$ cat src/rtl/matrix_pkg.sv
// Shared constants, state encoding and lane-permutation index for the
// 5x5 matrix line codec.
package matrix_pkg;

    localparam int unsigned LINE_W = 32'd25;
    localparam int unsigned DIM    = 32'd5;
    localparam int unsigned DEPTH  = 32'd64;
    localparam int unsigned AW     = 32'd6;

    // Highest buffer index; writing here always closes the frame.
    localparam logic [AW-1:0] PTR_MAX = AW'(DEPTH - 32'd1);

    typedef enum logic [0:0] {
        ST_LOAD  = 1'b0,
        ST_DRAIN = 1'b1
    } state_e;

    // Encoder lane i is carried on wire f(i); decoding reads it back from there.
    function automatic int unsigned pi_index(input int unsigned i);
        int unsigned x;
        int unsigned y;
        int unsigned nx;
        int unsigned ny;
        x  = ((i % DIM) + 32'd3) % DIM;
        y  = ((i / DIM) + 32'd3) % DIM;
        nx = (y + 32'd2) % DIM;
        ny = (((32'd2 * x) + (32'd3 * y)) % DIM + 32'd2) % DIM;
        return (DIM * ny) + nx;
    endfunction

endpackage

$ cat src/rtl/matrix_decoder_unswap.sv
// Inverse lane permutation: pure wiring, each output lane picks one input lane.
module matrix_decoder_unswap
    import matrix_pkg::*;
(
    input  logic [LINE_W-1:0] enc_line,
    output logic [LINE_W-1:0] dec_line
);

    for (genvar i = 0; i < LINE_W; i++) begin : g_lane
        localparam int unsigned SRC = pi_index(i);
        assign dec_line[i] = enc_line[SRC];
    end

endmodule

$ cat src/rtl/matrix_decoder.sv
// Frame buffer + reverse-order drain with inverse lane permutation.
// Lines are loaded into a register buffer, then emitted LIFO once the frame
// closes; load and drain never overlap.
module matrix_decoder
    import matrix_pkg::*;
(
    input  logic              clk,
    input  logic              rst,
    input  logic              in_valid,
    output logic              in_ready,
    input  logic [LINE_W-1:0] in_line,
    input  logic              in_last,
    output logic              out_valid,
    input  logic              out_ready,
    output logic [LINE_W-1:0] out_line,
    output logic              out_last,
    output logic [AW:0]       frame_len,
    output logic              frame_err
);

    state_e            state_q;
    state_e            state_d;
    logic [AW-1:0]     wptr_q;
    logic [AW-1:0]     wptr_d;
    logic [AW-1:0]     rptr_q;
    logic [AW-1:0]     rptr_d;
    logic              in_ready_q;
    logic              in_ready_d;
    logic              out_valid_q;
    logic              out_valid_d;
    logic [LINE_W-1:0] out_line_q;
    logic [LINE_W-1:0] out_line_d;
    logic              out_last_q;
    logic              out_last_d;
    logic [AW:0]       frame_len_q;
    logic [AW:0]       frame_len_d;
    logic              frame_err_q;
    logic              frame_err_d;

    logic [LINE_W-1:0] mem_q [DEPTH];

    logic              in_xfer_s;
    logic              out_xfer_s;
    logic              close_s;
    logic              rptr_zero_s;
    logic [AW-1:0]     rptr_next_s;
    logic [LINE_W-1:0] unswap_in_s;
    logic [LINE_W-1:0] unswap_out_s;

    // Handshake qualification and the line fed to the unswap network.
    always_comb begin
        in_xfer_s   = (state_q == ST_LOAD) && in_valid && in_ready_q;
        out_xfer_s  = (state_q == ST_DRAIN) && out_valid_q && out_ready;
        close_s     = in_xfer_s && (in_last || (wptr_q == PTR_MAX));
        rptr_zero_s = (rptr_q == {AW{1'b0}});
        rptr_next_s = rptr_q - {{(AW-1){1'b0}}, 1'b1};
        // While loading, the closing line bypasses the buffer (it is written on
        // the same edge it becomes the first output).
        if (state_q == ST_LOAD) begin
            unswap_in_s = in_line;
        end else begin
            unswap_in_s = mem_q[rptr_next_s];
        end
    end

    matrix_decoder_unswap u_unswap (
        .enc_line (unswap_in_s),
        .dec_line (unswap_out_s)
    );

    // Next-state logic for the load/drain controller and its registered outputs.
    always_comb begin
        state_d     = state_q;
        wptr_d      = wptr_q;
        rptr_d      = rptr_q;
        in_ready_d  = in_ready_q;
        out_valid_d = out_valid_q;
        out_line_d  = out_line_q;
        out_last_d  = out_last_q;
        frame_len_d = frame_len_q;
        frame_err_d = frame_err_q;
        case (state_q)
            ST_LOAD: begin
                if (close_s) begin
                    state_d     = ST_DRAIN;
                    in_ready_d  = 1'b0;
                    wptr_d      = {AW{1'b0}};
                    rptr_d      = wptr_q;
                    frame_len_d = {1'b0, wptr_q} + {{AW{1'b0}}, 1'b1};
                    out_valid_d = 1'b1;
                    out_line_d  = unswap_out_s;
                    out_last_d  = (wptr_q == {AW{1'b0}});
                    // Error when a short frame ends early or a full one lacks in_last.
                    frame_err_d = frame_err_q | (in_last ^ (wptr_q == PTR_MAX));
                end else if (in_xfer_s) begin
                    wptr_d     = wptr_q + {{(AW-1){1'b0}}, 1'b1};
                    in_ready_d = 1'b1;
                end else begin
                    in_ready_d = 1'b1;
                end
            end
            ST_DRAIN: begin
                if (out_xfer_s) begin
                    if (rptr_zero_s) begin
                        state_d     = ST_LOAD;
                        out_valid_d = 1'b0;
                        out_last_d  = 1'b0;
                        out_line_d  = {LINE_W{1'b0}};
                        in_ready_d  = 1'b1;
                    end else begin
                        rptr_d     = rptr_next_s;
                        out_line_d = unswap_out_s;
                        out_last_d = (rptr_next_s == {AW{1'b0}});
                    end
                end else begin
                    out_valid_d = out_valid_q;
                end
            end
            default: begin
                state_d     = ST_LOAD;
                wptr_d      = {AW{1'b0}};
                in_ready_d  = 1'b0;
                out_valid_d = 1'b0;
                out_last_d  = 1'b0;
                out_line_d  = {LINE_W{1'b0}};
            end
        endcase
    end

    // Controller state, pointers and output registers.
    always_ff @(posedge clk or negedge rst) begin
        if (!rst) begin
            state_q     <= ST_LOAD;
            wptr_q      <= {AW{1'b0}};
            rptr_q      <= {AW{1'b0}};
            in_ready_q  <= 1'b0;
            out_valid_q <= 1'b0;
            out_line_q  <= {LINE_W{1'b0}};
            out_last_q  <= 1'b0;
            frame_len_q <= {(AW+1){1'b0}};
            frame_err_q <= 1'b0;
        end else begin
            state_q     <= state_d;
            wptr_q      <= wptr_d;
            rptr_q      <= rptr_d;
            in_ready_q  <= in_ready_d;
            out_valid_q <= out_valid_d;
            out_line_q  <= out_line_d;
            out_last_q  <= out_last_d;
            frame_len_q <= frame_len_d;
            frame_err_q <= frame_err_d;
        end
    end

    // Line buffer; contents survive reset, only the pointers are cleared.
    always_ff @(posedge clk) begin
        if (in_xfer_s) begin
            mem_q[wptr_q] <= in_line;
        end
    end

    assign in_ready  = in_ready_q;
    assign out_valid = out_valid_q;
    assign out_line  = out_line_q;
    assign out_last  = out_last_q;
    assign frame_len = frame_len_q;
    assign frame_err = frame_err_q;

endmodule
$ cat config.mk
export PLATFORM = ihp-sg13g2
export DESIGN_NAME = matrix_decoder
export DESIGN_NICKNAME = d
export VERILOG_FILES = /design/src/rtl/matrix_pkg.sv /design/src/rtl/matrix_decoder_unswap.sv /design/src/rtl/matrix_decoder.sv
export SDC_FILE = /design/constraint.sdc
export NUM_CORES = 2
export LEC_CHECK = 0
export ABC_CLOCK_PERIOD_IN_PS = 1750
export BUFFER_PORTS_ARGS = -buffer_cell sg13g2_buf_2
export CAP_MARGIN = 40
export CELL_PAD_IN_SITES_DETAIL_PLACEMENT = 1
export CELL_PAD_IN_SITES_GLOBAL_PLACEMENT = 2
export CORE_MARGIN = 20
export CORE_UTILIZATION = 43
export DETAILED_ROUTE_END_ITERATION = 8
export HOLD_SLACK_MARGIN = 0.1
export PLACE_DENSITY_LB_ADDON = 0.1
export SLEW_MARGIN = 20
export SYNTH_ARGS = -nofsm -noshare
export SYNTH_HDL_FRONTEND = slang
export SYNTH_SLANG_ARGS = --single-unit
export TNS_END_PERCENT = 5
$ cat constraint.sdc
create_clock -name clk -period 1.75 [get_ports clk]
set_clock_uncertainty 0.2 [all_clocks]
set_input_delay 0.2625 -clock clk [delete_from_list [all_inputs] [get_ports clk]]
set_output_delay 0.2625 -clock clk [all_outputs]
set_load 0.005 [all_outputs]
# After elaboration in Yosys (flattened, before gate mapping)
# Memories as Yosys holds them, arrays and structs flattened.
# Cells that the tools add are included.
# totals
n_memories	1
inputBits	30
reg_bits	49
ramBits	1600
word_cells	66
output_inout_bits	36
# classes
n_bitwise	3
n_mux	29
addsub	3
n_eq_ne	5
n_reduce_logical	16
# memory_table
name	depth	width	rd	rd_ports_with_merged_regs	wr	line	source
mem_q	64	25	1	0	1	matrix_decoder.sv:40	logic [LINE_W-1:0] mem_q [DEPTH];
# op_table
operator	count
$mux W25	4
$pmux W25 S2	1
$mux W6	5
$logic_not A6 Y1	3
$mux W1	14
$pmux W6 S2	1
$pmux W1 S2	4
$reduce_and A2 Y1	4
$add A6 B1 Y7 const B	1
$add A6 B1 Y6 const B	1
$eq A6 B6 Y1 const B	1
$reduce_and A3 Y1	2
$sub A6 B1 Y6 const B	1
$logic_and A1 B1 Y1	5
$ne A2 B1 Y1 const B	2
$ne A2 B2 Y1 const B	2
$reduce_bool A2 Y1	1
$logic_or A1 B1 Y1	1
$not A1 Y1	1
$or A1 B1 Y1	1
$xor A1 B1 Y1	1

# Longest topological paths before layout
# logic_depth
word_depth	6
depth_mapped	13
depth_no_buf	7

# Hierarchy
# Synthesis repeated with hierarchy kept, for this count alone.
# hier_totals
hier_cells	5089
area_unflattened_um2	141123.6
# by_module_without_submodules
mod	cells_each	seq_area_each_um2	area_per_inst_um2	n_inst
matrix_decoder	5064	80782.5	140942.2	1
matrix_decoder_unswap	25	0.0	181.4	1

# Worst setup path after synthesis
# OpenSTA, ideal clock, no wires.
# synth_timing
kind	reg2reg
start	register rptr_q[1]
end	register out_line_q[9] (netlist: out_line[9])
synth_period_minus_slack_ns	1.646
slack_ns	0.104
setup_ns	0.132
path_buffers	6
t_required_ns	1.418
path_stages_with_launch	11
arrival_time_ns	1.315
cell_sequence	dfrbpq_1 buf_8 buf_16 buf_8 buf_8 buf_8 buf_2 mux4_1 mux4_1 o21ai_1 nand4_1
# synth_via
elab_chain_len	6
word_cells_on_any_way	8
cone_classes	1 x add/sub; 5 x mux; 1 x reduce/logical; 1 x memory
# synth_rtl
element	line	source
start: declaration	matrix_decoder.sv:25	logic [AW-1:0] rptr_q;
start signal: assignment	matrix_decoder.sv:135	rptr_q <= {AW{1'b0}};
start signal: assignment	matrix_decoder.sv:145	rptr_q <= rptr_d;
$sub A6 B1 Y6	matrix_decoder.sv:56	rptr_next_s = rptr_q - {{(AW-1){1'b0}}, 1'b1};
$mem_v2 Z64 W25	--	
$mux W25	matrix_decoder.sv:59	if (state_q == ST_LOAD) begin
$mux W25	matrix_decoder.sv:104	if (rptr_zero_s) begin
$mux W25	matrix_decoder.sv:103	if (out_xfer_s) begin
$pmux W25 S2 (*)	matrix_decoder.sv:82	case (state_q)
end signal: assignment	matrix_decoder.sv:138	out_line_q <= {LINE_W{1'b0}};
end signal: assignment	matrix_decoder.sv:148	out_line_q <= out_line_d;
end: declaration	matrix_decoder.sv:31	logic [LINE_W-1:0] out_line_q;
# Every way passes the cells marked *; elsewhere a longest branch is shown, timed or not. The select of a mux whose other input is x is not followed.
# A chain may end at the register's enable or synchronous reset.

# Worst setup path after layout
# layout_timing
start	register rptr_q[1]
end	register out_line_q[6] (netlist: out_line[6])
# Same word-level chain as after synthesis.

==> summary.md <==
| Metric | Value |
|---|---|
| Worst skew pair latency | `460 ps` |
| DP Cell Count | `8,003` |
| Metal3 wire len | `173,700 um` |
| Final Core Density | `0.5603` |
| CP Class | `reg2reg` |
| DP HPWL | `288,500 um` |
| Cell Count, Final, Fillers Out | `8,390` |
| Setup TNS | `-14,250 ps` |
| Die area | `375,700 um^2` |
| Crit path launch | `rptr_q[1]` |
| Number of nets with antenna violations after routing | `0` |
| Yosys warning total | `1` |
| IO Pins | `66` |
| Outcome | `finished with violations` |
| Htree depth | `5` |
| Pins over their fanout limit | `2` |
| Setup repair after global routing missed its margin | `true` |
| Fmax | `407.4 MHz` |
| Yosys cell types | `38` |
| FF-to-FF Start | `rptr_q[1]` |
| CP required | `1880 ps` |
| Pre-antenna DRT Iters | `5` |
| Worst endpoint data arrival time | `2590 ps` |
| Post-detailed-route wirelength per cell | `44.51 um` |
| Chip width | `612.9 um` |
| Crit end category | `flop` |
| Worst min path class | `reg2reg` |
| Initial Utilization | `0.4347` |
| First-pass GRT wire length | `518,100 um` |
| Largest net degree at the start of global routing | `17` |
| Violated checks | `fanout limit, setup timing` |
| Initial antenna violation count | `11` |
| Vias/cell | `6.144` |
| R2r endpoint | `out_line[6]` |
| Residual DRC count | `0` |
| Seq/Total Area, Yosys | `0.5724` |
| Maximum vdd drop | `15.93 mV` |
| Top_reg_cell synth | `dfrbpq_1` |
| Critical Path Source Type | `flop` |
| CTS Root Cell | `buf_16` |
| Sink Count | `1,649` |
| Max-slew violations | `0` |
| DR WL Metal4 | `8845 um` |
| # setup viols final | `51` |
| FILL cells | `18,420` |
| Fin. Hold Viols | `0` |
| Syn avg cell area | `25.50 um^2` |
| Drt total wl | `373,400 um` |
| Number of global-route vias before repair | `56,640` |
| Mapped Area | `141,100 um^2` |
| Slew of the pin with the lowest slew margin | `590.2 ps` |
| CORE AREA | `324,700 um^2` |
| DR iter-0 viols | `2,585` |
| Routability cong. | `0.5073` |
| Num CTS Buffers | `256` |
| Final setup margin | `-704.5 ps` |
| Fin crit share | `1.403` |
| Synth area leaders | `dfrbpq_1 (57%), mux2_1 (22%), mux4_1 (7.1%)` |
| # rows | `150` |
| Nets | `8,402` |
| R2R cell count | `16` |
| Share of layout cells above drive strength 1 | `0.1726` |
| Worst reg-to-reg setup slack | `-700 ps` |
| Total track usage | `0.1244` |
| CTS Buffer Depth | `4` |
| Clock transition at path regs | `30 ps` |
| PortBufs | `65` |
| Commonest non-fill, non-tap cells in the layout | `mux2_1 (1,704), dfrbpq_1 (1,644), tiehi (1,600)` |
| Pleak | `9725 nW` |
| Synth top area share | `0.5724` |
| Commonest non-fill, non-tap cell in the layout | `mux2_1` |
| Max Cap Violations | `0` |
| TritonCTS clock tree | `done` |
| Layout area overhead | `28.90%` |
| Relative slew slack | `0.7646` |
| PD cells | `674.9 nW/um^2` |
| Critical Path End | `out_line[6]` |
| Final Critical Period | `2454 ps` |
| Cell taking the most area after synthesis | `dfrbpq_1` |
| Hold depth | `1` |
| Gate Count Post-Synth | `5,535` |
| DR vias | `51,550` |
| CP Max Fanout | `7` |
| Metal2 WL | `190,600 um` |
| N_taps | `0` |
| Total chip power | `122.8 mW` |
| Die height | `612.9 um` |
| Yosys reg bits | `1,649` |
| Total gr overflow | `0` |
## cell type report
cell class,instances,area [um^2],area share
Tie cell,1600,11610,0.06383
Inverter,28,163.3,0.0008976
Multi-Input combinational cell,3203,53400,0.2935
Antenna cell,3,16.33,0.00008976
Clock inverter,1,5.443,0.00002992
Timing Repair Buffer,1634,23590,0.1297
Sequential cell,1649,80790,0.4441
Clock buffer,272,12340,0.06782
## metrics by stage
step	hold WS [ps]	setup WS [ps]	cell area (um^2)
after global placement	104.9	-879.2	165800
after CTS	103.1	-657.1	180000
after detailed placement	108.5	-906.9	165800
after global routing	118.5	-763.1	181900
after floorplan	69.93	103.6	152700
final	113.9	-704.5	181900
## worst max-delay path: stages, from the launching register on
cell and delay [ps]:
dfrbpq_2 210, buf_16 90, buf_2 80, buf_8 70
buf_8 70, or4_1 250, buf_2 120, buf_8 80
buf_2 80, nor3_2 120, buf_2 120, o21ai_1 60
and4_1 110, nor3_2 120, nand4_1 320, buf_4 180
nand4_1 50
## sequential cells by signal, indices dropped and copies added (netlist names)
signal and count:
wptr_q 6, in_ready 1, out_valid 1, mem_q 1600, frame_err 1, state_q 1, out_last 1, rptr_q 6
frame_len 7, out_line 25
## repair_timing
| item | 4_1_cts | 5_1_grt |
|---|---|---|
| pin swaps | 53 | 96 |
| resized for setup | 173 | 258 |
| cloned | 0 | 0 |
| hold buffers | 30 | 0 |
| setup endpoints to repair | 292 | 1174 |
| setup buffers | 48 | 58 |
| endpoints found under the hold margin | 546 | 0 |
## cell usage after synthesis (3+ instances only)
cell and count:
mux2_1 1705, dfrbpq_1 1649, mux4_1 262, a21oi_1 236, buf_1 222, buf_2 196, buf_4 182, nand2_1 176
a22oi_1 138, a221oi_1 125, nor2b_1 101, nor2_1 100, nand2b_1 65, nand3_1 65, o21ai_1 57, buf_8 53
and2_1 45, nor3_1 33, inv_1 26, nand4_1 23, a21o_1 16, or2_1 9, and3_1 8, nor4_1 7
or3_1 7, xnor2_1 5, xor2_1 4, nor2_2 3
## logic make-up after synthesis
| kind of cell | after synthesis | share of synthesized area |
|---|---|---|
| buffers and inverters | 682 | 0.05302 |
| AO/OA/AOI/OAI | 574 | 0.04394 |
| multiplexers | 1967 | 0.2899 |
| other | 1 | 0.00005143 |
| AND/OR/NAND/NOR | 653 | 0.03973 |
| flip-flops | 1649 | 0.5724 |
| XOR/XNOR | 9 | 0.0009257 |
## worst min-delay path by stage
| stage | start | slack, ps | endpoint |
|---|---|---|---|
| 2_1_floorplan | frame_len[3] | 70 | frame_len[3] |
| 3_3_place_gp | wptr_q[0] | 100 | frame_len[0] |
| 3_5_place_dp | mem_q[59][14] | 110 | mem_q[59][14] |
| 4_1_cts | in_line[24] | 100 | mem_q[16][24] |
| 5_1_grt | mem_q[56][13] | 120 | mem_q[56][13] |
| 6_report | mem_q[56][13] | 110 | mem_q[56][13] |
## report_power, final
group	switching (mW)	internal (mW)
registers	0.945	53.4
clock network	11.9	22.6
logic	16.2	17.7
## per-layer routing
| layer | GRT usage | share of wire | vias up |
|---|---|---|---|
| Metal3 | 0.2125 | 0.47 | 859 |
| Metal5 | 0 | 0.00064 | - |
| Metal2 | 0.2884 | 0.51 | 24770 |
| Metal4 | 0.003037 | 0.024 | 20 |
| Metal1 | - | - | 25900 |
(Power assumes the default switching activity.)
